### src/rtl/mem_arbiter.sv
// Round-robin arbiter sharing one single-port memory between instruction fetch
// and load/store. It serialises accesses and returns read data to the owner.
module mem_arbiter #(
  parameter int ADDR_WIDTH  = 8,
  parameter int DATA_WIDTH  = 16,
  parameter int MEM_LATENCY = 1
) (
  input  logic                  clock,
  input  logic                  reset,
  input  logic                  fetch_req,
  input  logic [ADDR_WIDTH-1:0] fetch_addr,
  output logic                  fetch_ack,
  output logic [DATA_WIDTH-1:0] fetch_rdata,
  input  logic                  data_req,
  input  logic                  data_we,
  input  logic [ADDR_WIDTH-1:0] data_addr,
  input  logic [DATA_WIDTH-1:0] data_wdata,
  output logic                  data_ack,
  output logic [DATA_WIDTH-1:0] data_rdata,
  output logic                  mem_en,
  output logic                  mem_we,
  output logic [ADDR_WIDTH-1:0] mem_addr,
  output logic [DATA_WIDTH-1:0] mem_wdata,
  input  logic [DATA_WIDTH-1:0] mem_rdata,
  output logic                  busy
);

  typedef enum logic [1:0] {IDLE, ISSUE, WAIT, RESP} state_e;

  state_e                state_q, state_d;
  logic                  owner_q, owner_d;           // 1 = load/store path
  logic                  last_grant_q, last_grant_d; // 1 = load/store path
  logic                  we_q, we_d;
  logic [2:0]            cnt_q, cnt_d;
  logic                  mem_en_q, mem_en_d;
  logic                  mem_we_q, mem_we_d;
  logic [ADDR_WIDTH-1:0] mem_addr_q, mem_addr_d;
  logic [DATA_WIDTH-1:0] mem_wdata_q, mem_wdata_d;
  logic                  fetch_ack_q, fetch_ack_d;
  logic                  data_ack_q, data_ack_d;
  logic [DATA_WIDTH-1:0] fetch_rdata_q, fetch_rdata_d;
  logic [DATA_WIDTH-1:0] data_rdata_q, data_rdata_d;
  logic                  busy_q, busy_d;
  logic                  grant_data;

  always_comb begin
    state_d       = state_q;
    owner_d       = owner_q;
    last_grant_d  = last_grant_q;
    we_d          = we_q;
    cnt_d         = cnt_q;
    mem_en_d      = 1'b0;
    mem_we_d      = 1'b0;
    mem_addr_d    = mem_addr_q;
    mem_wdata_d   = mem_wdata_q;
    fetch_ack_d   = 1'b0;
    data_ack_d    = 1'b0;
    fetch_rdata_d = fetch_rdata_q;
    data_rdata_d  = data_rdata_q;
    busy_d        = busy_q;
    grant_data    = 1'b0;
    case (state_q)
      IDLE: begin
        if (fetch_req || data_req) begin
          // Under contention the side that did not win last time gets the port.
          grant_data   = data_req && (!fetch_req || !last_grant_q);
          owner_d      = grant_data;
          last_grant_d = grant_data;
          we_d         = grant_data && data_we;
          mem_addr_d   = grant_data ? data_addr : fetch_addr;
          if (grant_data) mem_wdata_d = data_wdata;
          mem_en_d     = 1'b1;
          mem_we_d     = grant_data && data_we;
          busy_d       = 1'b1;
          state_d      = ISSUE;
        end
      end
      ISSUE: begin
        if (we_q) begin
          data_ack_d = owner_q;
          state_d    = RESP;
        end else begin
          cnt_d   = 3'(MEM_LATENCY);
          state_d = WAIT;
        end
      end
      WAIT: begin
        if (cnt_q == 3'd1) begin
          if (owner_q) data_rdata_d = mem_rdata;
          else         fetch_rdata_d = mem_rdata;
          fetch_ack_d = !owner_q;
          data_ack_d  = owner_q;
          state_d     = RESP;
        end else begin
          cnt_d = cnt_q - 3'd1;
        end
      end
      RESP: begin
        busy_d  = 1'b0;
        state_d = IDLE;
      end
      default: state_d = IDLE;
    endcase
  end

  always_ff @(posedge clock) begin
    if (reset) begin
      state_q       <= IDLE;
      owner_q       <= 1'b0;
      last_grant_q  <= 1'b1;
      we_q          <= 1'b0;
      cnt_q         <= '0;
      mem_en_q      <= 1'b0;
      mem_we_q      <= 1'b0;
      mem_addr_q    <= '0;
      mem_wdata_q   <= '0;
      fetch_ack_q   <= 1'b0;
      data_ack_q    <= 1'b0;
      fetch_rdata_q <= '0;
      data_rdata_q  <= '0;
      busy_q        <= 1'b0;
    end else begin
      state_q       <= state_d;
      owner_q       <= owner_d;
      last_grant_q  <= last_grant_d;
      we_q          <= we_d;
      cnt_q         <= cnt_d;
      mem_en_q      <= mem_en_d;
      mem_we_q      <= mem_we_d;
      mem_addr_q    <= mem_addr_d;
      mem_wdata_q   <= mem_wdata_d;
      fetch_ack_q   <= fetch_ack_d;
      data_ack_q    <= data_ack_d;
      fetch_rdata_q <= fetch_rdata_d;
      data_rdata_q  <= data_rdata_d;
      busy_q        <= busy_d;
    end
  end

  assign fetch_ack   = fetch_ack_q;
  assign fetch_rdata = fetch_rdata_q;
  assign data_ack    = data_ack_q;
  assign data_rdata  = data_rdata_q;
  assign mem_en      = mem_en_q;
  assign mem_we      = mem_we_q;
  assign mem_addr    = mem_addr_q;
  assign mem_wdata   = mem_wdata_q;
  assign busy        = busy_q;

endmodule
### config.mk
export PLATFORM = ihp-sg13g2
export DESIGN_NAME = mem_arbiter
export DESIGN_NICKNAME = d
export VERILOG_FILES = /design/src/rtl/mem_arbiter.sv
export SDC_FILE = /design/constraint.sdc
export NUM_CORES = 1
export LEC_CHECK = 0
export BUFFER_PORTS_ARGS = -buffer_cell sg13g2_buf_2
export CORE_MARGIN = 22
export CORE_UTILIZATION = 47
export CTS_CLUSTER_SIZE = 8
export DETAILED_ROUTE_END_ITERATION = 10
export PLACE_DENSITY = 0.76
export SLEW_MARGIN = 20
export SYNTH_ARGS = -nofsm -noshare
export SYNTH_HDL_FRONTEND = slang
export SYNTH_SLANG_ARGS = --single-unit
export TNS_END_PERCENT = 1
### constraint.sdc
create_clock -name clock -period 1.16 [get_ports clock]
set_input_delay 0.116 -clock clock [delete_from_list [all_inputs] [get_ports clock]]
set_output_delay 0.116 -clock clock [all_outputs]
set_load 0.05 [all_outputs]
==> results of run 1 <==
sequential cells by signal, indices dropped and copies added (netlist names):
| signal | flops |
|---|---|
| data_rdata | 16 |
| fetch_rdata | 16 |
| mem_wdata | 16 |
| mem_addr | 8 |
| cnt_q | 3 |
| state_q | 2 |
| busy | 1 |
| data_ack | 1 |
| fetch_ack | 1 |
| last_grant_q | 1 |
| mem_en | 1 |
| mem_we | 1 |
| owner_q | 1 |
| we_q | 1 |
per-stage QoR:
| stage | instances | setup WS, ns | total power (µW) |
|---|---|---|---|
| detailed placement | 516 | 0.0864 | 4230 |
| finish | 553 | 0.0663 | 5960 |
| floorplan | 385 | 0.0445 | 3980 |
| CTS | 553 | 0.0713 | 6000 |
| global route | 553 | 0.00322 | 6180 |
| global placement | 516 | 0.0907 | 4210 |
worst max path at each step:
| stage | from | endpoint | cells past startpoint |
|---|---|---|---|
| after floorplan | state_q[0]$_SDFFE_PP0P_ | fetch_rdata[10]$_SDFFE_PP0P_ | 4 |
| after global placement | state_q[0]$_SDFFE_PP0P_ | mem_wdata[2]$_SDFFE_PP0P_ | 6 |
| after detailed placement | state_q[0]$_SDFFE_PP0P_ | data_rdata[0]$_SDFFE_PP0P_ | 5 |
| after CTS | state_q[0]$_SDFFE_PP0P_ | data_rdata[7]$_SDFFE_PP0P_ | 5 |
| after global routing | state_q[0]$_SDFFE_PP0P_ | data_rdata[7]$_SDFFE_PP0P_ | 5 |
| final | state_q[0]$_SDFFE_PP0P_ | data_rdata[7]$_SDFFE_PP0P_ | 5 |
Yosys cell counts, drive strengths merged:
master   n  area (µm²)
inv     12        65.3
or2      2        18.1
nor4     3        43.5
a22oi    1        10.8
nor2     4        29.0
mux2    48         871
a221oi  17         247
a21oi    8        72.6
nand3b   2        25.4
tiehi    1        7.26
dfrbpq  69        3380
nand2b   4        41.7
nor2b   84         762
buf     24         207
nand4    2        21.8
nand3    3        27.2
o21ai   16         145
and2    10        90.7
nand2    6        43.5
nor3     1        9.07
worst min-delay path: cells and delay by family:
kind	cells	cell delay (ns)
buffers and inverters	1	0.06
multiplexers	1	0.10
AND/OR/NAND/NOR	1	0.06
kinds of logic after synthesis:
logic type,synth area share
other,0.00119
buffers and inverters,0.0445
and+or+nand+nor,0.182
DFF,0.552
muxes,0.142
AOI/OAI and AO/OA,0.0777
routing by layer:
layer | part of all wire | up-vias | global-route usage
Metal3 | 0.44 | 63 | 0.111
Metal1 | - | 1535 | -
Metal4 | 0.029 | 0 | 0.00245
Metal5 | 0 | - | 0
Metal2 | 0.53 | 1184 | 0.179
cell type report:
type                    count  area (µm²)
inverters                  12        65.3
multi-input cells         211        2460
flip-flops and latches     69        3380
repair buffers            164        1520
clock buffers              17         392
fillers                   662        4520
tie cells                  69         501
clock inverters            11        59.9
repair_timing:
action,4_1_cts,5_1_grt
setup buffers,0,0
gates resized for setup,0,2
endpoints found under the hold margin,10,0
setup endpoints to repair,0,5
hold buffers,9,0
report_power, final:
part | internal, µW | total (µW) | switching, µW
clock network | 1070 | 1740 | 674
registers | 3390 | 3440 | 46.4
logic | 329 | 777 | 448
total | 4790 | 5960 | 1170
==> impl_metrics.ini, run 1 <==
[final_layout]
drive_above_1_share = 0.255
diodes = 0
fin_nets = 597
mostFrequentLayoutCells = buf_2, nor2b_1, dfrbpq_1, tiehi, mux2_1
stdcell_area_mm2 = 0.00838
mostFrequentLayoutCell = buf_2
fin_util = 0.650
syn2layout_area_growth_pct = 37.0

[synth]
synth_area_mm2 = 0.00612
yosysSeqAreaShare = 0.552
yosys_warnings = 1
yosys.cell_types.count = 25
synthesis.instances = 317
synth_seq_cells = 69
synth.avg_cell_area_um2 = 19.3

[drt]
ant_nets = 0
vias = 2782
first_pass_iters = 4
route.detailed.vias_per_inst = 5.03
wl_metal3_um = 5570
wl_per_cell_um = 22.7
metal2_length_um = 6610
wl_metal4_um = 358
wirelength_um = 12500
remaining_drc_errors = 0
drtIter0Drc = 154

[timing]
tightest_slew_ns = 0.230
drv_fanout = 1
slew-limit-headroom = 0.908
grt_setup_unrepaired = false
setup_viol = 0
finalHoldViolations = 0
setup_tns_ns = 0
post-route-period-util = 0.943
drv_slew = 0
holdWs_ns = 0.0442
max_freq_mhz = 914
finalCriticalPeriod_ns = 1.09
skew_ns = 0.00509

[run_status]
failed_checks = max-fanout violations
status = finished with violations

[floorplan]
chipWidth_um = 158
initial_core_util = 0.474
io_pins = 114
nWellTaps = 0
rows = 30
die_y_um = 158
die-area_mm2 = 0.0250
coreArea_mm2 = 0.0129

[critical_path]
cpMostUsedCell = buf_1
crit_family = buffers and inverters
r2r_start = state_q[0]$_SDFFE_PP0P_
path_class = flop to flop
reg2reg_slack_ns = 0.07
critPathCaptureType = flop
cp-start-kind = flop
worst-path-buf-inv = 2
crit_required_ns = 1.37
crit_path_max_fanout = 8
reg2reg_depth = 5
slowest_stage = buf_1
reg2reg_to = data_rdata[7]$_SDFFE_PP0P_
critPathArrivalTime_ns = 1.31
cpPeakStageDelay_ns = 0.22
crit_chain = buf_1 -> nor2b_1 -> nand4_1 -> buf_1 -> mux2_1

[power]
peakVddDrop_mv = 13.2
leakage_uw = 0.334
cellPowerDensity_mw_per_mm2 = 711

[hold_path]
worstHoldStart = data_wdata[10]
holdPathStages = 3
hp-class = input pin to flop
worst_hold_path.endpoint = mem_wdata[10]$_SDFFE_PP0P_

[clocking]
clock_tree.buffer_depth = 2
root_buffer = buf_4
cts_sinks = 69
htree_num_levels = 4
numCtsBuffers = 17
clk_latency_ns = 0.33
cts_tree = done
clkTransAtPathRegs_ns = 0.03

[run]
drv_cap = 0

[grt]
grt_pass1_wl_um = 19300
grt_pass1_vias = 3015
grt_antenna_before_repair = 0
grt_max_degree = 17
grt-ovfl-total = 0
grt_usage = 0.0710

[placed_design]
gp_congestion = 0.539
port_buffers = 113
dpl_cell_area_mm2 = 0.00778
dp_hpwl_um = 10100
Power figures use the tool's default switching activity.
==> run 2, diff against run 1 <==
Settings changed: CORE_UTILIZATION 47 to 40, PLACE_DENSITY 0.76 to 0.66.
==> run 2 against run 1 <==
  * The run still ends with max-fanout violations unresolved
  * Critical endpoint is now fetch_rdata[11]$_SDFFE_PP0P_
  * Clock-buffer cell count is the same
  * Die area rose by 12%
  * Sequential power about the same
  * Flip-flop and latch count is the same
  * Utilization is 8.6 points lower
  * Via count decreased by 0.18%
  * Global-route usage decreased by 0.61 points
==> impl_metrics.ini, run 2 (synthesis results as in run 1) <==
[drt]
route.detailed.vias_per_inst = 5.02
wirelength_um = 13100
ant_nets = 0
vias = 2777
wl_per_cell_um = 23.6
first_pass_iters = 4
drtIter0Drc = 79
remaining_drc_errors = 0

[floorplan]
initial_core_util = 0.410
coreArea_mm2 = 0.0149
io_pins = 114
rows = 32
die-area_mm2 = 0.0281
chipWidth_um = 168
nWellTaps = 0
die_y_um = 168

[critical_path]
reg2reg_depth = 5
cp-start-kind = flop
path_class = flop to flop
crit_path_max_fanout = 8
critPathArrivalTime_ns = 1.31
critPathCaptureType = flop
crit_required_ns = 1.37
r2r_start = cnt_q[0]$_SDFFE_PP0P_
reg2reg_slack_ns = 0.06
reg2reg_to = fetch_rdata[11]$_SDFFE_PP0P_

[power]
swShare = 0.197
cellPowerDensity_mw_per_mm2 = 709
leakage_uw = 0.452
pwr-share-clk = 0.293
peakVddDrop_mv = 23.6
pwr-share-comb = 0.128
switching_power_uw = 1170
p_total_uw = 5960
p_int_uw = 4790
p_seq_frac = 0.579

[clocking]
numCtsBuffers = 17
postCtsSetupBuffers = 0
htree_num_levels = 4
cts_tree = done
root_buffer = buf_4
clk_latency_ns = 0.33
cts_sinks = 69
clock_tree.buffer_depth = 2
clkTransAtPathRegs_ns = 0.03

[timing]
drv_slew = 0
grt_setup_unrepaired = false
skew_ns = 0.00331
setup_tns_ns = 0
finalHoldViolations = 0
finalCriticalPeriod_ns = 1.10
tightest_slew_ns = 0.190
drv_fanout = 1
max_freq_mhz = 908
setup_viol = 0
slew-limit-headroom = 0.924
fin_ws_ns = 0.0585
post-route-period-util = 0.950

[final_layout]
syn2layout_area_growth_pct = 37.4
drive_above_1_share = 0.260
fin_nets = 597
diodes = 0
nFillCells = 850
fin_util = 0.563
mostFrequentLayoutCell = buf_2
mostFrequentLayoutCells = buf_2, nor2b_1, tiehi, dfrbpq_1, mux2_1
stdcell_area_mm2 = 0.00840

[placed_design]
dpl_cell_area_mm2 = 0.00778
port_buffers = 113
place_ws_ns = 0.0334
gp_congestion = 0.551
dp_hpwl_um = 10700

[hold_path]
worst_hold_path.endpoint = mem_wdata[1]$_SDFFE_PP0P_
worstHoldStart = data_wdata[1]
hp-class = input pin to flop
holdPathStages = 3

[run_status]
failed_checks = max-fanout violations
status = finished with violations

[grt]
grt_max_degree = 17
grt_pass1_wl_um = 20400
grt-ovfl-total = 0
grt_antenna_before_repair = 0
grt_pass1_vias = 3046
grt_usage = 0.0649

[run]
drv_cap = 0
run 2: cell count changes in the layout (fill, tap and decap cells not counted), sizes merged:
| cell | previous run | this run |
|---|---|---|
| buf | 172 | 171 |
| dlygate4sd3 | 9 | 10 |
run 2: worst max-delay path by stage:
stage                                  from                           end  slack (ns)  cells past startpoint
floorplan           state_q[0]$_SDFFE_PP0P_  fetch_rdata[10]$_SDFFE_PP0P_        0.04                      4
global placement    state_q[1]$_SDFFE_PP0P_   data_rdata[11]$_SDFFE_PP0P_        0.08                      5
detailed placement  state_q[1]$_SDFFE_PP0P_   data_rdata[11]$_SDFFE_PP0P_        0.03                      5
CTS                 state_q[1]$_SDFFE_PP0P_   data_rdata[11]$_SDFFE_PP0P_        0.03                      5
global route        state_q[1]$_SDFFE_PP0P_      mem_addr[6]$_SDFFE_PP0P_      0.0004                      6
finish                cnt_q[0]$_SDFFE_PP0P_  fetch_rdata[11]$_SDFFE_PP0P_        0.06                      5
run 2: routing by layer:
metal,global-route usage,up-vias,routed length [µm]
Metal3,0.0949,32,5290
Metal2,0.174,1211,7630
Metal5,0,-,0
Metal4,0,0,133
Metal1,-,1534,-
run 2: stage by stage:
step | hold WS [ns] | instances
after floorplan | 0.208 | 385
after global placement | 0.293 | 515
after detailed placement | 0.304 | 515
after CTS | 0.0283 | 553
after global routing | 0.0158 | 553
final | 0.0420 | 553
run 2: critical path: stages (launching register included):
cell and delay (ns):
dfrbpq_1 0.26, nand2b_1 0.11, nor4_2 0.18, buf_8 0.13
buf_4 0.12, mux2_1 0.17
run 2: layout make-up:
type	count	area, µm²	share of cell area
Inverter	12	65.3	0.00777
Sequential cell	69	3380	0.402
Multi-Input combinational cell	211	2460	0.293
Tie cell	69	501	0.0596
Clock buffer	17	392	0.0466
Clock inverter	11	59.9	0.00712
Timing Repair Buffer	164	1550	0.184
run 2: power groups by stage:
stage	sequential, µW	combinational [µW]	clock [µW]
4_1_cts	3450	766	1780
3_5_place_dp	3480	743	0
6_report	3450	764	1740
5_1_grt	3460	828	1880
2_1_floorplan	3630	346	0
3_3_place_gp	3480	735	0
run 2: repair_timing:
item	4_1_cts	5_1_grt
endpoints found under the setup margin	0	28
gates resized for setup	0	3
hold buffers	10	0
endpoints found under the hold margin	10	0
==> run 3, diff against run 2 <==
Settings changed: ABC_AREA from default to 1, CTS_CLUSTER_DIAMETER from default to 60.
==> run 3 against run 2 <==
  * The run still ends with max-fanout violations unresolved
  * Sequential power up 5%
  * Synthesized area decreased by 4.5%
  * First-iteration DRC count is 73% higher
  * Clock skew up 0.0064 ns
  * Synthesized cell count up 20%
  * Critical path type unchanged
  * Largest cell class unchanged
  * Largest power group unchanged
  * Highest routed layer unchanged
==> impl_metrics.ini, run 3 <==
[hold_path]
hp-class = input pin to flop

[clocking]
clkTransAtPathRegs_ns = 0.03
htree_num_levels = 4
numCtsBuffers = 17
root_buffer = buf_4
clock_tree.buffer_depth = 2
cts_sinks = 69
postCtsSetupBuffers = 0
cts_tree = done
clk_latency_ns = 0.34

[synth]
synth_seq_cells = 69
synth_area_mm2 = 0.00584
yosysTopAreaCellShare = 0.579
synthTopCellsByArea = dfrbpq_1, nor2_1, nand2_1, nand4_1, a21oi_1
synth-main-ff-cell = dfrbpq_1
yosysMostFrequentCell = nor2_1
yosys_warnings = 1
yosys.cell_types.count = 18
synthesis.instances = 379
yosysSeqAreaShare = 0.579
synth_largest_area_cell = dfrbpq_1
synth.avg_cell_area_um2 = 15.4
ys_top_cells_by_count = nor2_1, dfrbpq_1, nand2_1, inv_1, nand4_1

[timing]
skew_ns = 0.00970
setup_viol = 0
max_freq_mhz = 940
finalHoldViolations = 0
tightest_slew_ns = 0.191
setup_tns_ns = 0
drv_slew = 0
slew-limit-headroom = 0.924
drv_fanout = 1
post-route-period-util = 0.917
grt_setup_unrepaired = true
finalCriticalPeriod_ns = 1.06

[critical_path]
critPathArrivalTime_ns = 1.28
crit_path_max_fanout = 8
critPathCaptureType = flop
crit_required_ns = 1.38
crit_chain = inv_1 -> nor2_1 -> buf_2 -> buf_1 -> nand2_1 -> nand3_1 -> nand2_1 -> nor2_1
cpPeakStageDelay_ns = 0.19
cp-start-kind = flop
slowest_stage = dfrbpq_1
path_class = flop to flop

[drt]
drtIter0Drc = 137
wl_per_cell_um = 21.4
first_pass_iters = 4
wirelength_um = 13600
vias = 3163
remaining_drc_errors = 0
ant_nets = 0
route.detailed.vias_per_inst = 4.97

[floorplan]
die_y_um = 165
rows = 31
nWellTaps = 0
die-area_mm2 = 0.0272
initial_core_util = 0.414
chipWidth_um = 165
coreArea_mm2 = 0.0141
io_pins = 114

[final_layout]
drive_above_1_share = 0.230
fin_nets = 680
mostFrequentLayoutCell = buf_2
stdcell_count = 636
syn2layout_area_growth_pct = 45.2
mostFrequentLayoutCells = buf_2, nor2_1, dfrbpq_1, tiehi, nand2_1
nFillCells = 783
stdcell_area_mm2 = 0.00848
diodes = 0

[placed_design]
port_buffers = 113
dpl_cell_area_mm2 = 0.00753
gp_congestion = 0.565
dp_hpwl_um = 10500
dp_cells = 578

[power]
leakage_uw = 0.399
peakVddDrop_mv = 20.0
cellPowerDensity_mw_per_mm2 = 776

[run]
drv_cap = 0

[grt]
grt_antenna_before_repair = 0
grt_usage = 0.0717
grt_max_degree = 17
grt_pass1_vias = 3386
grt-ovfl-total = 0
grt_pass1_wl_um = 21400

[run_status]
failed_checks = max-fanout violations
status = finished with violations
-- run 3: per-layer routing --
metal | up-vias | GRT usage | routed length [µm]
Metal1 | 1728 | - | -
Metal2 | 1366 | 0.178 | 7000
Metal3 | 69 | 0.114 | 6230
Metal4 | 0 | 0.00342 | 383
Metal5 | - | 0 | 0
-- run 3: power breakdown --
group	switching [µW]	internal (µW)	total, µW
Combinational	824	408	1230
Clock	662	1070	1730
Sequential	86.0	3530	3620
Total	1570	5010	6580
-- run 3: through the flow --
step | hold slack, ns | utilization | total power [µW] | worst slack, ns
detailed placement | 0.293 | 0.533 | 4810 | 0.0368
floorplan | 0.221 | - | 4400 | 0.196
global route | 0.00596 | 0.601 | 6860 | -0.0110
global placement | 0.293 | 0.533 | 4780 | 0.100
finish | 0.0185 | 0.601 | 6580 | 0.0966
CTS | 0.000121 | 0.600 | 6610 | 0.0359
-- run 3: repair_timing --
action,in CTS,in global routing
setup endpoints to repair,0,27
gates resized for setup,0,3
hold buffers,30,0
endpoints found under the hold margin,30,0
-- run 3: kinds of logic (layout without fill, tap and decap cells) --
group | count (synthesis) | after routing | share of synthesized area
other cells | 1 | 69 | 0.00124
flops | 69 | 69 | 0.579
compound gates | 34 | 34 | 0.0534
xor+xnor | 1 | 1 | 0.00249
buf+inv | 56 | 245 | 0.0606
simple gates | 218 | 218 | 0.304
-- run 3: final timing paths --
kind	endpoint	slack (ns)	from	cells after the start
min reg2reg	mem_wdata[8]$_SDFFE_PP0P_	0.30	mem_wdata[8]$_SDFFE_PP0P_	2
min	mem_addr[1]$_SDFFE_PP0P_	0.02	data_addr[1]	3
max reg2reg	cnt_q[0]$_SDFFE_PP0P_	0.1	state_q[1]$_SDFFE_PP0P_	8
max	cnt_q[0]$_SDFFE_PP0P_	0.1	state_q[1]$_SDFFE_PP0P_	8
-- run 3: area by class of cell --
cell class	instances	area, µm²	area share
Clock inverter	11	59.9	0.00706
Multi-Input combinational cell	253	2100	0.248
Clock buffer	17	392	0.0462
Inverter	33	180	0.0212
Sequential cell	69	3380	0.399
Timing Repair Buffer	184	1870	0.220
Tie cell	69	501	0.0591
-- run 3: critical path, delay by kind of cell, from the launching register on --
kind	cells	cell delay (ns)
buffers and inverters	3	0.36
flip-flops	1	0.19
AND/OR/NAND/NOR	5	0.40
